This run uses the ASAP7 PDK with modified .lib files. The gates' delay, capacitance and power values were changed, so the results differ from those of the original ASAP7. The other PDK files (.lef, .gds, wire RC) are unchanged.

[src/rtl/com_bus_arbiter.sv]
// com_bus_arbiter: round-robin owner arbitration for the shared snoop bus, with
// one turnaround cycle between owners and a tenure limit that revokes long grants.
module com_bus_arbiter #(
    parameter int NUM_REQ  = 8,
    parameter int IDX_W    = 3,
    parameter int MAX_HOLD = 64,
    parameter int HOLD_W   = 7
) (
    input  logic               clk,
    input  logic               rst_n,
    input  logic [NUM_REQ-1:0] Com_Bus_Req,
    output logic [NUM_REQ-1:0] Com_Bus_Gnt,
    output logic               Gnt_valid,
    output logic [IDX_W-1:0]   Gnt_owner,
    output logic               Hold_timeout
);
    typedef enum logic [1:0] {IDLE, GRANT, RELEASE} state_t;

    localparam logic [HOLD_W-1:0] HOLD_LAST = HOLD_W'(MAX_HOLD - 1);

    state_t               state_q, state_d;
    logic [NUM_REQ-1:0]   gnt_q, gnt_d;
    logic                 valid_q, valid_d;
    logic [IDX_W-1:0]     owner_q, owner_d;
    logic                 timeout_q, timeout_d;
    logic [IDX_W-1:0]     ptr_q, ptr_d;
    logic [HOLD_W-1:0]    hold_q, hold_d;
    logic                 found;
    logic [IDX_W-1:0]     win;
    logic [IDX_W-1:0]     ptr_next;
    int                   idx;

    // Scan from the highest offset down so the requester closest to ptr is written last.
    always_comb begin
        found = 1'b0;
        win   = '0;
        idx   = 0;
        for (int k = NUM_REQ - 1; k >= 0; k--) begin
            idx = int'(ptr_q) + k;
            if (idx >= NUM_REQ) idx = idx - NUM_REQ;
            if (Com_Bus_Req[idx]) begin
                found = 1'b1;
                win   = IDX_W'(idx);
            end
        end
    end

    assign ptr_next = (owner_q == IDX_W'(NUM_REQ - 1)) ? '0 : owner_q + 1'b1;

    always_comb begin
        state_d   = state_q;
        gnt_d     = gnt_q;
        owner_d   = owner_q;
        timeout_d = 1'b0;
        ptr_d     = ptr_q;
        hold_d    = hold_q;
        case (state_q)
            GRANT: begin
                hold_d = hold_q + 1'b1;
                if (!Com_Bus_Req[owner_q] || (MAX_HOLD != 0 && hold_q == HOLD_LAST)) begin
                    state_d   = RELEASE;
                    gnt_d     = '0;
                    ptr_d     = ptr_next;
                    timeout_d = Com_Bus_Req[owner_q];
                end
            end
            default: begin
                state_d = found ? GRANT : IDLE;
                gnt_d   = found ? (NUM_REQ'(1) << win) : '0;
                owner_d = found ? win : owner_q;
                hold_d  = found ? '0 : hold_q;
            end
        endcase
        valid_d = |gnt_d;
    end

    always_ff @(posedge clk) begin
        if (!rst_n) begin
            state_q   <= IDLE;
            gnt_q     <= '0;
            valid_q   <= 1'b0;
            owner_q   <= '0;
            timeout_q <= 1'b0;
            ptr_q     <= '0;
            hold_q    <= '0;
        end else begin
            state_q   <= state_d;
            gnt_q     <= gnt_d;
            valid_q   <= valid_d;
            owner_q   <= owner_d;
            timeout_q <= timeout_d;
            ptr_q     <= ptr_d;
            hold_q    <= hold_d;
        end
    end

    assign Com_Bus_Gnt  = gnt_q;
    assign Gnt_valid    = valid_q;
    assign Gnt_owner    = owner_q;
    assign Hold_timeout = timeout_q;
endmodule

[config.mk]
export PLATFORM = asap7
export DESIGN_NAME = com_bus_arbiter
export DESIGN_NICKNAME = d
export VERILOG_FILES = /design/src/rtl/com_bus_arbiter.sv
export SDC_FILE = /design/constraint.sdc
export NUM_CORES = 1
export LEC_CHECK = 0
export ABC_AREA = 1
export BC_NLDM_LIB_FILES = /design/modified/asap7sc7p5t_AO_RVT_FF_nldm_211120.lib /design/modified/asap7sc7p5t_INVBUF_RVT_FF_nldm_220122.lib /design/modified/asap7sc7p5t_OA_RVT_FF_nldm_211120.lib /design/modified/asap7sc7p5t_SIMPLE_RVT_FF_nldm_211120.lib /design/modified/asap7sc7p5t_SEQ_RVT_FF_nldm_220123.lib
export BUFFER_PORTS_ARGS = -buffer_cell BUFx2_ASAP7_75t_R
export CORE_ASPECT_RATIO = 1.1
export CORE_UTILIZATION = 50
export CORNER = BC
export DETAILED_ROUTE_END_ITERATION = 12
export PLACE_DENSITY_LB_ADDON = 0.3
export REMOVE_ABC_BUFFERS = 1
export SLEW_MARGIN = 5
export SYNTH_ARGS = -nofsm -noshare
export SYNTH_HDL_FRONTEND = slang
export SYNTH_SLANG_ARGS = --single-unit
[constraint.sdc]
# times in ps, capacitances in fF
create_clock -name clk -period 405 [get_ports clk]
set_input_delay 20.25 -clock clk [delete_from_list [all_inputs] [get_ports clk]]
set_output_delay 20.25 -clock clk [all_outputs]
set_load 2 [all_outputs]
[asap7_excerpts/config.mk]
# From asap7/config.mk (excerpt)
# A value set with ?= is a default, which the design's own settings replace.
export DONT_USE_CELLS          = *x1p*_ASAP7* *xp*_ASAP7*
export DONT_USE_CELLS          += SDF* ICG*
export PLACE_DENSITY ?= 0.60
export MIN_ROUTING_LAYER       ?= M2
export MIN_CLK_ROUTING_LAYER   ?= M4
export MAX_ROUTING_LAYER       ?= M7
[asap7_excerpts/tech.lef]
# From asap7/lef/asap7_tech_1x_201209.lef (excerpt)
LAYER M2
  TYPE ROUTING ;
  DIRECTION HORIZONTAL ;
  WIDTH 0.018 ;
  PITCH 0.045 0.036 ;
END M2
LAYER M3
  TYPE ROUTING ;
  DIRECTION VERTICAL ;
  PITCH 0.036 ;
  WIDTH 0.018 ;
END M3
LAYER M4
  TYPE ROUTING ;
  DIRECTION HORIZONTAL ;
  PITCH 0.048 ;
  WIDTH 0.024 ;
END M4
LAYER M5
  TYPE ROUTING ;
  DIRECTION VERTICAL ;
  PITCH 0.048 ;
  WIDTH 0.024 ;
END M5
LAYER M6
  TYPE ROUTING ;
  DIRECTION HORIZONTAL ;
  PITCH 0.064 ;
  WIDTH 0.032 ;
END M6
LAYER M7
  TYPE ROUTING ;
  DIRECTION VERTICAL ;
  PITCH 0.064 ;
  WIDTH 0.032 ;
  TYPE ROUTING ;
  DIRECTION VERTICAL ;
END M7
# From asap7/lef/asap7sc7p5t_28_R_1x_220121a.lef (excerpt)
SITE asap7sc7p5t
  CLASS CORE ;
  SIZE 0.054 BY 0.270 ;
END asap7sc7p5t
[asap7_excerpts/setRC.tcl]
# From asap7/setRC.tcl (excerpt)
# Resistance in kohm and capacitance in fF, per um of wire. Final timing uses extracted values instead.
set_layer_rc -layer M2 -resistance 4.62311E-02 -capacitance 1.84542E-01
set_layer_rc -layer M3 -resistance 3.63251E-02 -capacitance 1.53955E-01
set_layer_rc -layer M4 -resistance 2.03083E-02 -capacitance 1.89434E-01
set_layer_rc -layer M5 -resistance 1.93005E-02 -capacitance 1.71593E-01
set_layer_rc -layer M6 -resistance 1.18619E-02 -capacitance 1.76146E-01
set_layer_rc -layer M7 -resistance 1.25311E-02 -capacitance 1.47030E-01
set_wire_rc -signal -resistance 3.23151E-02 -capacitance 1.73323E-01
set_wire_rc -clock -resistance 5.13971E-02 -capacitance 1.44549E-01
[asap7_excerpts/modified/cells.lib]
/* modified .lib (not the original values) */
/* An excerpt, not the whole library; the values are the modified ones that the flow read. Cells:
   for some kinds of gate, the type with the most instances after synthesis (run 1). Some cells of
   the worst setup path after layout (run 1) are included. Delay tables are given for some arcs of
   that path, cut to the rows and columns near its slews and loads. Of an arc's conditions, only
   those that set its delay on the path are kept. The other tables are samples, cut to their first
   index points. All files have the units and conditions of the first. Everything else is left out.
   */
/* /design/modified/asap7sc7p5t_AO_RVT_FF_nldm_211120.lib (modified) */
library (asap7sc7p5t_AO_RVT_FF_nldm_211120) {
  delay_model : table_lookup;
  capacitive_load_unit (1,ff);
  leakage_power_unit : "1pW";
  time_unit : "1ps";
  voltage_unit : "1V";
  nom_voltage : 0.77;
  lu_table_template (delay_template_7x7_x1) {
    variable_1 : input_net_transition;
    variable_2 : total_output_net_capacitance;
  }
  cell (AO21x1_ASAP7_75t_R) {
    area : 0.08748;
    leakage_power () {
      value : 107.44;
    }
    pin (Y) {
      direction : output;
      function : "(A1 * A2) + (B)";
      max_capacitance : 46.08;
    }
    pin (A1) {
      direction : input;
      capacitance : 0.576607;
    }
    pin (A2) {
      direction : input;
      capacitance : 0.589781;
    }
    pin (B) {
      direction : input;
      capacitance : 0.590051;
    }
  }
  cell (AOI21x1_ASAP7_75t_R) {
    area : 0.11664;
    pin (Y) {
      direction : output;
      function : "(!A1 * !B) + (!A2 * !B)";
      max_capacitance : 23.04;
      timing () {
        related_pin : "A1";
        timing_sense : negative_unate;
        timing_type : combinational;
        cell_rise (delay_template_7x7_x1) {
          index_1 ("5, 10, 20, 40");
          index_2 ("0.36, 0.72, 1.44");
          values ( \
            "7.57954, 8.89555, 11.403", \
            "8.7736, 10.2366, 12.7875", \
            "10.4073, 12.0919, 15.0994", \
            "12.8161, 14.9144, 18.5401" \
          );
        }
      }
    }
    pin (A1) {
      direction : input;
      capacitance : 1.153;
    }
    pin (A2) {
      direction : input;
      capacitance : 1.01349;
    }
    pin (B) {
      direction : input;
      capacitance : 1.15471;
    }
  }
}
/* /design/modified/asap7sc7p5t_INVBUF_RVT_FF_nldm_220122.lib (modified) */
library (asap7sc7p5t_INVBUF_RVT_FF_nldm_211120) {
  lu_table_template (delay_template_7x7_x1) {
    variable_1 : input_net_transition;
    variable_2 : total_output_net_capacitance;
  }
  power_lut_template (power_template_7x7_x1) {
    variable_1 : input_transition_time;
    variable_2 : total_output_net_capacitance;
  }
  cell (BUFx2_ASAP7_75t_R) {
    area : 0.0729;
    leakage_power () {
      value : 124.379;
    }
    pin (Y) {
      direction : output;
      function : "A";
      max_capacitance : 92.16;
    }
    pin (A) {
      direction : input;
      capacitance : 0.54819;
    }
  }
  cell (BUFx3_ASAP7_75t_R) {
    area : 0.08748;
    pin (Y) {
      direction : output;
      function : "A";
      max_capacitance : 92.16;
      timing () {
        related_pin : "A";
        timing_sense : positive_unate;
        timing_type : combinational;
        cell_rise (delay_template_7x7_x1) {
          index_1 ("20, 40, 80");
          index_2 ("2.88, 5.76, 11.52");
          values ( \
            "16.2704, 18.9668, 23.8624", \
            "19.6495, 22.3763, 27.3577", \
            "24.0478, 26.8481, 31.8485" \
          );
        }
      }
    }
    pin (A) {
      direction : input;
      capacitance : 0.658837;
    }
  }
  cell (INVx1_ASAP7_75t_R) {
    area : 0.04374;
    leakage_power () {
      value : 45.9888;
    }
    pin (Y) {
      direction : output;
      function : "!A";
      max_capacitance : 46.08;
      internal_power () {
        related_pin : "A";
        rise_power (power_template_7x7_x1) {
          index_1 ("5, 10, 20");
          index_2 ("0.72, 1.44");
          values ( \
            "0.16392, 0.168822", \
            "0.157827, 0.160777", \
            "0.159955, 0.161108" \
          );
        }
      }
    }
    pin (A) {
      direction : input;
      capacitance : 0.608507;
    }
  }
  cell (INVx4_ASAP7_75t_R) {
    area : 0.08748;
    pin (Y) {
      direction : output;
      function : "!A";
      max_capacitance : 184.32;
      timing () {
        related_pin : "A";
        timing_sense : negative_unate;
        timing_type : combinational;
        cell_fall (delay_template_7x7_x1) {
          index_1 ("5, 10, 20");
          index_2 ("2.88, 5.76");
          values ( \
            "4.93462, 6.81537", \
            "6.12709, 8.45707", \
            "7.70051, 10.7399" \
          );
        }
      }
    }
    pin (A) {
      direction : input;
      capacitance : 2.30804;
    }
  }
}
/* /design/modified/asap7sc7p5t_OA_RVT_FF_nldm_211120.lib (modified) */
library (asap7sc7p5t_OA_RVT_FF_nldm_211120) {
  lu_table_template (delay_template_7x7_x1) {
    variable_1 : input_net_transition;
    variable_2 : total_output_net_capacitance;
  }
  cell (OA211x2_ASAP7_75t_R) {
    area : 0.11664;
    leakage_power () {
      value : 145.028;
    }
    pin (Y) {
      direction : output;
      function : "(A1 * B * C) + (A2 * B * C)";
      max_capacitance : 92.16;
      timing () {
        related_pin : "A1";
        timing_sense : positive_unate;
        timing_type : combinational;
        cell_rise (delay_template_7x7_x1) {
          index_1 ("5, 10, 20");
          index_2 ("1.44, 2.88");
          values ( \
            "31.168, 35.812", \
            "33.4537, 37.9437", \
            "37.8545, 42.4534" \
          );
        }
      }
    }
    pin (A1) {
      direction : input;
      capacitance : 0.454579;
    }
    pin (A2) {
      direction : input;
      capacitance : 0.479152;
    }
    pin (B) {
      direction : input;
      capacitance : 0.367094;
    }
    pin (C) {
      direction : input;
      capacitance : 0.375699;
    }
  }
}
/* /design/modified/asap7sc7p5t_SIMPLE_RVT_FF_nldm_211120.lib (modified) */
library (asap7sc7p5t_SIMPLE_RVT_FF_nldm_250407) {
  lu_table_template (delay_template_7x7) {
    variable_1 : input_net_transition;
    variable_2 : total_output_net_capacitance;
  }
  power_lut_template (power_template_7x7) {
    variable_1 : input_transition_time;
    variable_2 : total_output_net_capacitance;
  }
  cell (AND2x2_ASAP7_75t_R) {
    area : 0.08748;
    cell_leakage_power : 72.1977;
    leakage_power () {
      value : 72.1977;
    }
    pin (Y) {
      direction : output;
      function : "(A * B)";
      max_capacitance : 92.16;
      timing () {
        related_pin : "A";
        timing_sense : positive_unate;
        timing_type : combinational;
        cell_rise (delay_template_7x7) {
          index_1 ("5, 10");
          index_2 ("1.44, 2.88, 5.76");
          values ( \
            "13.9268, 16.3115, 20.4251", \
            "14.8564, 17.2388, 21.347" \
          );
        }
      }
    }
    pin (A) {
      direction : input;
      capacitance : 0.537251;
    }
    pin (B) {
      direction : input;
      capacitance : 0.54816;
    }
  }
  cell (NAND2x1_ASAP7_75t_R) {
    area : 0.08748;
    cell_leakage_power : 77.4042;
    leakage_power () {
      value : 77.4042;
    }
    pin (Y) {
      direction : output;
      function : "(!A) + (!B)";
      max_capacitance : 46.08;
      internal_power () {
        related_pin : "B";
        rise_power (power_template_7x7) {
          index_1 ("5, 10");
          index_2 ("0.72, 1.44");
          values ( \
            "0.3341, 0.365279", \
            "0.304719, 0.33177" \
          );
        }
      }
    }
    pin (A) {
      direction : input;
      capacitance : 0.766076;
    }
    pin (B) {
      direction : input;
      capacitance : 0.76719;
    }
  }
  cell (NAND2x2_ASAP7_75t_R) {
    area : 0.1458;
    pin (Y) {
      direction : output;
      function : "(!A) + (!B)";
      max_capacitance : 92.16;
      timing () {
        related_pin : "B";
        timing_sense : negative_unate;
        timing_type : combinational;
        cell_fall (delay_template_7x7) {
          index_1 ("10, 20, 40");
          index_2 ("1.44, 2.88, 5.76, 11.52");
          values ( \
            "6.40016, 8.26963, 11.3359, 17.283", \
            "7.74051, 10.2089, 14.1239, 20.3801", \
            "9.25682, 12.5548, 17.7559, 25.8136" \
          );
        }
      }
    }
    pin (A) {
      direction : input;
      capacitance : 1.49035;
    }
    pin (B) {
      direction : input;
      capacitance : 1.57745;
    }
  }
  cell (NOR2x1_ASAP7_75t_R) {
    area : 0.08748;
    cell_leakage_power : 41.2856;
    leakage_power () {
      value : 41.2856;
    }
    pin (Y) {
      direction : output;
      function : "(!A * !B)";
      max_capacitance : 46.08;
      timing () {
        related_pin : "B";
        timing_sense : negative_unate;
        timing_type : combinational;
        cell_fall (delay_template_7x7) {
          index_1 ("5, 10, 20");
          index_2 ("0.72, 1.44, 2.88");
          values ( \
            "7.60926, 10.0161, 14.6005", \
            "9.36374, 11.9755, 16.6045", \
            "11.6296, 15.083, 20.6056" \
          );
        }
      }
    }
    pin (A) {
      direction : input;
      capacitance : 1.04586;
    }
    pin (B) {
      direction : input;
      capacitance : 1.06002;
    }
  }
  cell (OR4x1_ASAP7_75t_R) {
    area : 0.10206;
    cell_leakage_power : 98.3377;
    leakage_power () {
      value : 98.3377;
    }
    pin (Y) {
      direction : output;
      function : "(A) + (B) + (C) + (D)";
      max_capacitance : 46.08;
      timing () {
        related_pin : "A";
        timing_sense : positive_unate;
        timing_type : combinational;
        cell_rise (delay_template_7x7) {
          index_1 ("5, 10");
          index_2 ("0.72, 1.44");
          values ( \
            "15.9092, 19.194", \
            "18.1823, 21.4711" \
          );
        }
      }
    }
    pin (A) {
      direction : input;
      capacitance : 0.486128;
    }
    pin (B) {
      direction : input;
      capacitance : 0.454097;
    }
    pin (C) {
      direction : input;
      capacitance : 0.453127;
    }
    pin (D) {
      direction : input;
      capacitance : 0.466528;
    }
  }
  cell (XOR2x1_ASAP7_75t_R) {
    area : 0.17496;
    pin (Y) {
      direction : output;
      function : "(A * !B) + (!A * B)";
      max_capacitance : 46.08;
      timing () {
        related_pin : "A";
        timing_sense : positive_unate;
        timing_type : combinational;
        when : "!B";
        cell_rise (delay_template_7x7) {
          index_1 ("10, 20, 40");
          index_2 ("5.76, 11.52");
          values ( \
            "32.2626, 49.3705", \
            "35.0598, 52.1856", \
            "38.7578, 55.9098" \
          );
        }
      }
    }
    pin (A) {
      direction : input;
      capacitance : 1.20732;
    }
    pin (B) {
      direction : input;
      capacitance : 1.20481;
    }
  }
  cell (XOR2x2_ASAP7_75t_R) {
    area : 0.16038;
    cell_leakage_power : 159.297;
    leakage_power () {
      value : 159.297;
    }
    pin (Y) {
      direction : output;
      function : "(A * !B) + (!A * B)";
      max_capacitance : 92.16;
    }
    pin (A) {
      direction : input;
      capacitance : 0.707036;
    }
    pin (B) {
      direction : input;
      capacitance : 0.768035;
    }
  }
}
/* /design/modified/asap7sc7p5t_SEQ_RVT_FF_nldm_220123.lib (modified) */
library (asap7sc7p5t_SEQ_RVT_FF_nldm_220123) {
  lu_table_template (delay_template_7x7) {
    variable_1 : input_net_transition;
    variable_2 : total_output_net_capacitance;
  }
  power_lut_template (passive_power_template_7x1) {
    variable_1 : input_transition_time;
  }
  cell (DFFHQNx1_ASAP7_75t_R) {
    area : 0.2916;
    leakage_power () {
      value : 146.177;
    }
    pin (QN) {
      direction : output;
      function : "IQN";
      max_capacitance : 46.08;
      timing () {
        related_pin : "CLK";
        timing_sense : non_unate;
        timing_type : rising_edge;
        cell_rise (delay_template_7x7) {
          index_1 ("10, 20, 40");
          index_2 ("1.44, 2.88, 5.76");
          values ( \
            "54.067, 61.7011, 74.493", \
            "57.715, 65.339, 78.1043", \
            "62.9117, 70.533, 83.2968" \
          );
        }
      }
    }
    pin (CLK) {
      direction : input;
      capacitance : 0.495909;
      internal_power () {
        when : "(!D * !QN)";
        fall_power (passive_power_template_7x1) {
          index_1 ("5, 10");
          values ( \
            "0.722639, 0.716806" \
          );
        }
      }
    }
    pin (D) {
      direction : input;
      capacitance : 0.590282;
    }
    ff (IQN,IQNN) {
      clocked_on : "CLK";
      next_state : "!D";
    }
  }
}
# results with the modified .lib
### Use of the excerpt's cells after synthesis (run 1)

Instances and area:

| cell | number | area (um2) |
|---|---|---|
| NAND2x1 | 80 | 6.998 |
| INVx1 | 57 | 2.493 |
| DFFHQNx1 | 25 | 7.290 |
| AO21x1 | 20 | 1.750 |
| AOI21x1 | 11 | 1.283 |
| AND2x2 | 11 | 0.962 |
| NAND2x2 | 10 | 1.458 |
| NOR2x1 | 9 | 0.787 |
| BUFx2 | 6 | 0.437 |
| OA211x2 | 4 | 0.467 |
| XOR2x2 | 2 | 0.321 |
| INVx4 | 2 | 0.175 |
| XOR2x1 | 1 | 0.175 |
| OR4x1 | 1 | 0.102 |
| types not in the excerpt (14) | 69 | 9.346 |
| total | 308 | 34.044 |

### Cell delays on the worst setup path of the routed design (run 1)

Extracted parasitics: loads include the wires, and delays are computed at the effective capacitance, not at the whole load.

| start of the path | value |
|---|---|
| path type | reg-to-reg |
| launch clock arrival | 35.7 ps |

Arc by arc:

| cell | arc | transitions | wire delay to the input (ps) | input slew (ps) | load (fF) | arc delay (ps) |
|---|---|---|---|---|---|---|
| DFFHQNx1 | CLK -> QN | rise -> rise | 0.0 | 32.2 | 2.44 | 66.1 |
| BUFx3 | A -> Y | rise -> rise | 0.1 | 32.9 | 10.62 | 24.0 |
| XOR2x1 | A -> Y | rise -> rise | 3.4 | 26.7 | 6.65 | 38.7 |
| NAND2x1 | B -> Y | rise -> fall | 0.4 | 53.5 | 1.82 | 14.7 |
| NAND2x2 | B -> Y | fall -> rise | 0.2 | 20.5 | 3.17 | 13.6 |
| NAND2x2 | B -> Y | rise -> fall | 0.2 | 16.2 | 2.79 | 9.2 |
| NAND2x2 | B -> Y | fall -> rise | 0.2 | 11.9 | 3.81 | 11.8 |
| INVx4 | A -> Y | rise -> fall | 0.6 | 18.8 | 3.69 | 8.3 |
| NAND2x2 | B -> Y | fall -> rise | 0.1 | 10.2 | 0.82 | 7.1 |
| NAND2x1 | B -> Y | rise -> fall | 0.1 | 11.4 | 0.80 | 6.7 |
| NAND2x1 | B -> Y | fall -> rise | 0.1 | 8.0 | 0.84 | 7.6 |
| NAND2x1 | B -> Y | rise -> fall | 0.1 | 11.3 | 0.85 | 6.8 |
| NAND2x1 | B -> Y | fall -> rise | 0.1 | 8.3 | 1.99 | 10.9 |
| NAND2x1 | B -> Y | rise -> fall | 0.1 | 17.3 | 0.81 | 7.5 |
| NAND2x1 | B -> Y | fall -> rise | 0.1 | 9.2 | 1.83 | 10.8 |
| NAND2x2 | B -> Y | rise -> fall | 0.3 | 21.3 | 5.65 | 13.9 |
| INVx4 | A -> Y | fall -> rise | 0.6 | 19.3 | 4.91 | 11.0 |
| NAND3x2 | C -> Y | rise -> fall | 0.2 | 13.9 | 1.32 | 8.1 |
| INVx2 | A -> Y | fall -> rise | 0.1 | 12.5 | 2.21 | 8.7 |
| AOI21x1 | A2 -> Y | rise -> fall | 0.1 | 10.7 | 2.31 | 13.2 |
| NAND2x1 | B -> Y | fall -> rise | 0.2 | 29.7 | 1.17 | 13.7 |
| NOR2x1 | B -> Y | rise -> fall | 0.1 | 15.3 | 1.23 | 12.7 |
| AOI21x1 | A1 -> Y | fall -> rise | 0.1 | 14.9 | 0.74 | 11.2 |

| end of the path | value |
|---|---|
| arrival | 379.3 ps |
| required time | 424.9 ps |
| path slack | 45.5 ps |

# results with the modified .lib
==> results of run 1 <==
cell usage in the layout (no fill, tap or decap), types with 2 or more instances in the layout:
master,count
BUFx2,26
BUFx3,2
AO22x1,2
INVx3,3
OA21x2,4
AO32x1,3
AO21x1,20
AND4x1,3
NAND2x2,10
INVx1,57
AND2x2,11
INVx2,4
AOI21x1,11
INVx4,2
NAND2x1,80
NOR2x1,9
OA211x2,4
NAND3x1,34
DFFHQNx1,25
AND3x1,9
XOR2x2,2
metrics by stage:
step / std cells / instance area, um2 / hold WS, ps / worst slack, ps / total power [uW]
detailed placement: 385 / 36.52 / 41.69 / 57.01 / 806.3
finish: 390 / 36.93 / 8.979 / 45.51 / 851.5
global placement: 385 / 36.52 / 41.97 / 59.93 / 804.5
global route: 390 / 36.93 / 8.242 / 29.84 / 887.2
floorplan: 299 / 32.94 / 16.21 / 36.57 / 729.2
CTS: 390 / 36.93 / 8.655 / 49.79 / 854.1
final cells by class:
cell class | instances | share of cell area
clock buffer | 3 | 0.005922
clock inverter | 1 | 0.003158
inverter | 66 | 0.08448
multi-input combinational | 208 | 0.6099
sequential | 25 | 0.1974
tap | 62 | 0.04895
timing repair buffer | 25 | 0.05014
layer usage:
metal  up-vias  track usage  share of wire
M7           -            0              0
M6           0            0              0
M5           0      0.01584          0.032
M4          22      0.01343          0.050
M3          81       0.1418           0.50
M2        1251       0.1515           0.41
M1         995            -              -
sequential cells by signal (all words and copies together) (netlist names):
register and flops:
Hold_timeout 1, state_q 2, ptr_q 3, hold_q 7, Gnt_owner 3, Gnt_valid 1, Com_Bus_Gnt 8
power groups by stage:
| stage | Clock (uW) | Combinational (uW) | Sequential (uW) |
|---|---|---|---|
| global route | 51.9 | 687 | 148 |
| CTS | 49.7 | 657 | 147 |
| detailed placement | 0 | 655 | 151 |
| global placement | 0 | 653 | 151 |
| floorplan | 0 | 572 | 157 |
| finish | 48.8 | 656 | 147 |
worst max-delay path, cell delays in order, from the launching register on:
cell and delay, ps:
DFFHQNx1 66, BUFx3 24, XOR2x1 39, NAND2x1 15
NAND2x2 14, NAND2x2 9, NAND2x2 12, INVx4 8
NAND2x2 7, NAND2x1 7, NAND2x1 8, NAND2x1 7
NAND2x1 11, NAND2x1 8, NAND2x1 11, NAND2x2 14
INVx4 11, NAND3x2 8, INVx2 9, AOI21x1 13
NAND2x1 14, NOR2x1 13, AOI21x1 11
path summary, 6_finish.rpt:
kind	slack, ps	endpoint	from
max	46	Gnt_valid$_SDFF_PN0_	ptr_q[0]$_SDFFE_PN0P_
min	9	Hold_timeout$_SDFF_PN0_	rst_n
max reg2reg	46	Gnt_valid$_SDFF_PN0_	ptr_q[0]$_SDFFE_PN0P_
min reg2reg	69	hold_q[1]$_SDFFE_PN0P_	hold_q[1]$_SDFFE_PN0P_
cells by family after synthesis:
group	share of synthesized area
DFF	0.2141
AOI/OAI and AO/OA	0.1362
and+or+nand+nor	0.5062
xor gates and xnor gates	0.01927
buffers and inverters	0.1242
==> impl_metrics.json, run 1 <==
{
  "synthDominantCellAreaShare": 0.2141,
  "synth_largest_area_cell": "DFFHQNx1",
  "wl_m4_um": 28,
  "cellPowerDensity_nw_per_um2": 23060,
  "status": "finished clean",
  "clk_pin_slew_ps": 32,
  "via_per_inst": 6.023,
  "postRouteAntennaNets": 0,
  "syn_inst": 308,
  "cp_max_fo": 10,
  "relSlewSlack": 0.7648,
  "rows": 31,
  "dieArea_um2": 105.1,
  "cts_buffers": 3,
  "ctsResizeCount": 0,
  "wl_m2_um": 231,
  "synthTopCellsByCount": "NAND2x1 (80), INVx1 (57), NAND3x1 (34), DFFHQNx1 (25), AO21x1 (20)",
  "clk_latency_ps": 36,
  "synth.cell_area_um2": 34.04,
  "drv_cap": 0,
  "post-route-period-util": 0.8876,
  "cts_sinks": 25,
  "grt_pass1_vias": 2210,
  "reg2reg_depth": 22,
  "hold_path.class": "primary input to register",
  "via_count": 2349,
  "internal-power_uw": 447.1,
  "ys_seq_area_frac": 0.2141,
  "die_h_um": 10.65,
  "synthToLayoutAreaGrowth_pct": 8.480,
  "wirelength_um": 565,
  "drc": 0,
  "ys_ff_latch": 25,
  "slew_viol_final": 0,
  "cts_hold_buf": 1,
  "grt_use_total": 0.06710,
  "worstMarginPinSlew_ps": 75.26,
  "yosys_warnings": 1,
  "min_period_ps": 359.5,
  "dp_hpwl_um": 461.1,
  "core_area_um2": 65.54,
  "post_drt_wl_per_cell_um": 1.449,
  "p_switching_uw": 404.4,
  "p_comb_frac": 0.770,
  "n_antenna_cell": 0,
  "synth.distinct_cells": 28,
  "p_seq_frac": 0.173,
  "setup_tns_ps": 0,
  "critPathLaunchType": "register",
  "cts_setup_buffers": 0,
  "clockBufferDepth": 2,
  "worst-endpoint-arrival_ps": 379,
  "regArea_um2": 7.290,
  "numPortBuffers": 22,
  "drt_iter0_markers": 52,
  "critPathRequiredTime_ps": 425,
  "synth.most_common_cell": "NAND2x1",
  "cts-root-buf": "BUFx2",
  "endpoint_kind": "register",
  "p_clk_frac": 0.057,
  "final_core_util": 0.5635,
  "htreeDepth": 1,
  "async_flop_share": 0,
  "gp_congestion": 0.5466,
  "drive_above_1_share": 0.2195,
  "initial_core_util": 0.5195,
  "cts_tree": "built",
  "holdPathStages": 3,
  "cellLeakagePower_uw": 0.02623,
  "multiInputGateArea_um2": 22.53,
  "switching_share": 0.4750,
  "finalSetupViolations": 0,
  "die_x_um": 9.867,
  "grt_max_degree": 17,
  "first_pass_iters": 3,
  "ys.flop_type": "DFFHQNx1",
  "grt_pass1_wl_um": 938,
  "skew_ps": 3.804,
  "grt_overflow": 0,
  "crit_type": "register to register",
  "nNetsFinal": 339,
  "fill_cells": 387,
  "fmax_ghz": 2.782,
  "rsz0062_at_grt": "no",
  "yosys-top-cells-area": "DFFHQNx1 (21%), NAND2x1 (21%), NAND3x1 (16%)",
  "io_pins": 23,
  "m3_length_um": 285,
  "peakVddDrop_v": 0.003436,
  "final_hold_viol_count": 0,
  "synth_area_per_cell_um2": 0.1105
}
No activity file was read; power rests on OpenSTA's default activity.
==> inputs of run 2 (changes only) <==
ABC_AREA = 0   (was 1)
# results with the modified .lib
==> impl_metrics.json, run 2 <==
{
  "ys_seq_area_frac": 0.2391,
  "min_period_ps": 395.2,
  "synth_largest_area_cell": "DFFHQNx1",
  "drc": 0,
  "postRouteAntennaNets": 0,
  "final_hold_viol_count": 0,
  "whs_ps": 4.132,
  "drt_iter0_markers": 67,
  "grt_overflow": 0,
  "fill_cells": 331,
  "synthDominantCellAreaShare": 0.2391,
  "initial_core_util": 0.5088,
  "post-route-period-util": 0.9759,
  "rows": 30,
  "gp_congestion": 0.5297,
  "synth.distinct_cells": 33,
  "async_flop_share": 0,
  "wl_m2_um": 218,
  "layout_commonest_cell": "INVx1",
  "skew_ps": 3.106,
  "dp_hpwl_um": 467.3,
  "via_per_inst": 6.500,
  "ys_ff_latch": 25,
  "post-place-ws_ps": 8.062,
  "io_pins": 23,
  "grt_pass1_wl_um": 928,
  "synth.cell_area_um2": 30.49,
  "clockBufferDepth": 2,
  "fin_ws_ps": 9.770,
  "drive_above_1_share": 0.4320,
  "synth.most_common_cell": "INVx1",
  "slew_viol_final": 0,
  "die_h_um": 10.19,
  "nNetsFinal": 305,
  "peakVddDrop_v": 0.005900,
  "cellLeakagePower_uw": 0.02699,
  "post_drt_wl_per_cell_um": 1.585,
  "endpoint_kind": "register",
  "cts_buffers": 3,
  "grt_max_degree": 27,
  "worstMarginPinSlew_ps": 75.36,
  "rsz0062_at_grt": "yes",
  "cts_tree": "built",
  "ys.flop_type": "DFFHQNx1",
  "grt_pass1_vias": 2160,
  "dieArea_um2": 96.24,
  "rrSetupSlack_ps": 10,
  "syn_inst": 269,
  "final_cell_mix": "INVx1 (33), OA211x2 (26), DFFHQNx1 (25), BUFx2 (25), NAND2x1 (24)",
  "hold_path.class": "primary input to register",
  "relSlewSlack": 0.7645,
  "wirelength_um": 561,
  "clk_latency_ps": 35,
  "via_count": 2301,
  "finalSetupViolations": 0,
  "cts-root-buf": "BUFx2",
  "cts_sinks": 25,
  "setup_tns_ps": 0,
  "worst-endpoint-arrival_ps": 421,
  "synthToLayoutAreaGrowth_pct": 13.29,
  "critPathRequiredTime_ps": 431,
  "critPathLaunchType": "register",
  "synthTopCellsByCount": "INVx1 (33), OA211x2 (26), DFFHQNx1 (25), NAND2x1 (24), OR3x1 (22)",
  "clk_pin_slew_ps": 30,
  "yosys_warnings": 1,
  "m3_length_um": 291,
  "n_antenna_cell": 0,
  "core_area_um2": 59.92,
  "drv_cap": 0,
  "first_pass_iters": 2,
  "grt_use_total": 0.07478,
  "htreeDepth": 1,
  "die_x_um": 9.445,
  "cp_max_fo": 10,
  "crit_type": "register to register",
  "status": "finished clean",
  "fmax_ghz": 2.530,
  "cellPowerDensity_nw_per_um2": 30890,
  "wl_m4_um": 41,
  "synth_area_per_cell_um2": 0.1133,
  "yosys-top-cells-area": "DFFHQNx1 (24%), OA211x2 (9.9%), NAND2x1 (6.9%)",
  "numPortBuffers": 22,
  "cts_hold_buf": 0,
  "largest_reg_flops": 8
}
run 2: cell types whose count changed in the layout (fill, tap and decap cells not counted), sizes merged, moves of 13 or more:
cell / change
OA211: +22
OR3: +22
NAND3: -34
BUF: +13
INV: -33
NAND2: -65
run 2: power breakdown:
part	internal [uW]	total (uW)	switching [uW]
Sequential	134	148	13.7
Clock	62.4	92.7	30.3
Combinational	502	827	325
run 2: kinds of logic (layout without fill, tap and decap cells):
kind of cell / count (synthesis) / in the layout / synth area share
buffers and inverters: 50 / 75 / 0.09326
XOR/XNOR: 9 / 9 / 0.04735
AND/OR/NAND/NOR: 106 / 106 / 0.3137
AO/OA/AOI/OAI: 79 / 79 / 0.3066
flip-flops: 25 / 25 / 0.2391
run 2: per-stage QoR:
stage | total power, uW | util | instance area [um2] | instances
floorplan | 833.8 | - | 29.16 | 253
global placement | 973.4 | 0.5655 | 33.88 | 350
detailed placement | 977.7 | 0.5655 | 33.88 | 350
CTS | 1068 | 0.5764 | 34.54 | 354
global route | 1101 | 0.5764 | 34.54 | 354
finish | 1067 | 0.5764 | 34.54 | 354
run 2: cell type report:
| type | count | area, um2 | area share |
|---|---|---|---|
| clock buffers | 4 | 0.6561 | 0.01900 |
| inverters | 34 | 1.516 | 0.04390 |
| multi-input cells | 194 | 20.35 | 0.5893 |
| flip-flops and latches | 25 | 7.290 | 0.2111 |
| well taps | 60 | 1.750 | 0.05065 |
| repair buffers | 37 | 2.974 | 0.08611 |
run 2: worst paths after layout:
kind                                             endpoint  cells after the start              startpoint
worst max-delay path            Com_Bus_Gnt[3]$_SDFF_PN0_                     12   ptr_q[0]$_SDFFE_PN0P_
worst min-delay path               hold_q[6]$_SDFFE_PN0P_                      2                   rst_n
worst max register to register  Com_Bus_Gnt[3]$_SDFF_PN0_                     12   ptr_q[0]$_SDFFE_PN0P_
worst min register to register     hold_q[2]$_SDFFE_PN0P_                      2  hold_q[2]$_SDFFE_PN0P_
run 2: worst max-delay path: stages, from the launching register on:
cell,delay [ps]
DFFHQNx1,57
BUFx3,18
INVx3,10
OA211x2,49
OR3x1,39
AO21x1,22
OA211x2,43
OA21x2,31
OA31x2,30
BUFx3,17
OR2x2,30
OAI22x1,19
AND2x2,18
run 2: repair_timing:
item / in CTS / in global routing
endpoints found under the setup margin: 0 / 2
gates resized for setup: 0 / 0
setup buffers: 0 / 0
run 2: layer usage:
layer / part of all wire / GRT usage / vias up
M6: 0 / 0 / 0
M4: 0.073 / 0.01637 / 8
M1: - / - / 983
M2: 0.39 / 0.1551 / 1211
M5: 0.018 / 0.01949 / 0
M3: 0.52 / 0.1676 / 99
M7: 0 / 0 / -
==> inputs of run 3 (changes only) <==
CORE_UTILIZATION = 60   (was 50)
# results with the modified .lib
==> impl_metrics.json, run 3 (synthesized netlist as in run 2, its figures left out) <==
{
  "cellLeakagePower_uw": 0.02688,
  "numPortBuffers": 22,
  "cts_setup_buffers": 0,
  "n_antenna_cell": 0,
  "cts_hold_buf": 0,
  "status": "finished clean",
  "holdPathStages": 2,
  "crit_type": "register to register",
  "grt_pass1_wl_um": 932,
  "critPathRequiredTime_ps": 430,
  "finalSetupViolations": 0,
  "htreeDepth": 1,
  "clockBufferDepth": 2,
  "dieArea_um2": 83.35,
  "grt_max_degree": 31,
  "cts-root-buf": "BUFx2",
  "rows": 27,
  "final_cell_mix": "INVx1 (33), OA211x2 (26), DFFHQNx1 (25), BUFx2 (25), NAND2x1 (24)",
  "p_switching_uw": 373.1,
  "wirelength_um": 569,
  "cellPowerDensity_nw_per_um2": 30660,
  "post-route-period-util": 0.9814,
  "cp_slowest_cell": "DFFHQNx1",
  "fmax_ghz": 2.516,
  "p_seq_frac": 0.139,
  "drive_above_1_share": 0.4320,
  "critPathLaunchType": "register",
  "layout_commonest_cell": "INVx1",
  "grt_overflow": 0,
  "p_clk_frac": 0.064,
  "first_pass_iters": 5,
  "skew_ps": 3.411,
  "grt_pass1_vias": 2166,
  "post_drt_wl_per_cell_um": 1.635,
  "cts_tree": "built",
  "gp_congestion": 0.5468,
  "via_per_inst": 6.897,
  "rsz0062_at_grt": "no",
  "cts_sinks": 25,
  "hold_path.class": "primary input to register",
  "final_hold_viol_count": 0,
  "slew_viol_final": 0,
  "die_x_um": 8.796,
  "initial_core_util": 0.6196,
  "endpoint_kind": "register",
  "switching_share": 0.3556,
  "worst-endpoint-arrival_ps": 422,
  "p_comb_frac": 0.797,
  "whs_ps": 7.537,
  "reg2reg_depth": 12,
  "fill_cells": 281,
  "postRouteAntennaNets": 0,
  "clk_pin_slew_ps": 29,
  "core_area_um2": 49.21,
  "drt_iter0_markers": 55,
  "largest_reg_flops": 8,
  "finalNonFillerCells": 348,
  "worstMarginPinSlew_ps": 52.60,
  "nNetsFinal": 305,
  "via_count": 2400,
  "cts_buffers": 3,
  "setup_tns_ps": 0,
  "drv_cap": 0,
  "min_period_ps": 397.5,
  "crit_chain": "BUFx6f > NAND2x1 > OA211x2 > OR3x1 > AO21x1 > OA211x2 > OA21x2 > OA31x2 > BUFx3 > OR2x2 > OAI22x1 > AND2x2",
  "crit_top_cell": "OA211x2",
  "die_h_um": 9.476,
  "dp_hpwl_um": 468.3,
  "peakVddDrop_v": 0.006456,
  "critical-path-max-stage-delay_ps": 59,
  "clk_latency_ps": 34,
  "synthToLayoutAreaGrowth_pct": 12.24,
  "cp_max_fo": 30,
  "drc": 0,
  "io_pins": 23,
  "grt_use_total": 0.08487,
  "internal-power_uw": 676.0,
  "dp.cells": 344,
  "ctsResizeCount": 0,
  "relSlewSlack": 0.8356
}
run 3: per-layer routing:
layer	global-route usage	wire length, um	vias to the layer above
M7	0	0	-
M2	0.1810	216	1292
M4	0.02878	50	10
M3	0.1866	295	115
M5	0.009979	7	0
M1	-	-	983
M6	0	0	0
run 3: path summary, 6_finish.rpt:
path | start | end | slack (ps)
setup / recovery | ptr_q[1]$_SDFFE_PN0P_ | Com_Bus_Gnt[2]$_SDFF_PN0_ | 8
hold / removal | rst_n | state_q[0]$_SDFFE_PN0P_ | 8
setup reg to reg | ptr_q[1]$_SDFFE_PN0P_ | Com_Bus_Gnt[2]$_SDFF_PN0_ | 8
hold reg to reg | hold_q[2]$_SDFFE_PN0P_ | hold_q[2]$_SDFFE_PN0P_ | 67
run 3: critical path, delay by kind of cell (launching register included):
family / cells / cell delay, ps
compound gates: 6 / 190
buf+inv: 2 / 38
flops: 1 / 59
simple gates: 4 / 96
run 3: cell type report:
type	instances	area [um2]	share of cell area
sequential	25	7.290	0.2130
multi-input combinational	194	20.35	0.5948
timing repair buffer	37	3.033	0.08862
inverter	34	1.516	0.04431
clock buffer	4	0.4520	0.01321
tap	54	1.575	0.04602
run 3: per-stage QoR:
| step | power [uW] | cell area (um2) | utilization | setup WS (ps) |
|---|---|---|---|---|
| CTS | 1047 | 34.22 | 0.6954 | 11.09 |
| finish | 1049 | 34.22 | 0.6954 | 7.520 |
| global route | 1080 | 34.22 | 0.6954 | 0.7423 |
| floorplan | 833.8 | 29.16 | - | -70.72 |
| detailed placement | 980.8 | 33.77 | 0.6862 | 5.692 |
| global placement | 972.7 | 33.77 | 0.6862 | 9.859 |
run 3: power groups by stage:
stage | sequential, uW | combinational (uW) | clock [uW]
floorplan | 170 | 664 | 0
global placement | 149 | 823 | 0
detailed placement | 150 | 831 | 0
CTS | 146 | 833 | 67.5
global route | 147 | 863 | 69.1
finish | 146 | 836 | 67.0
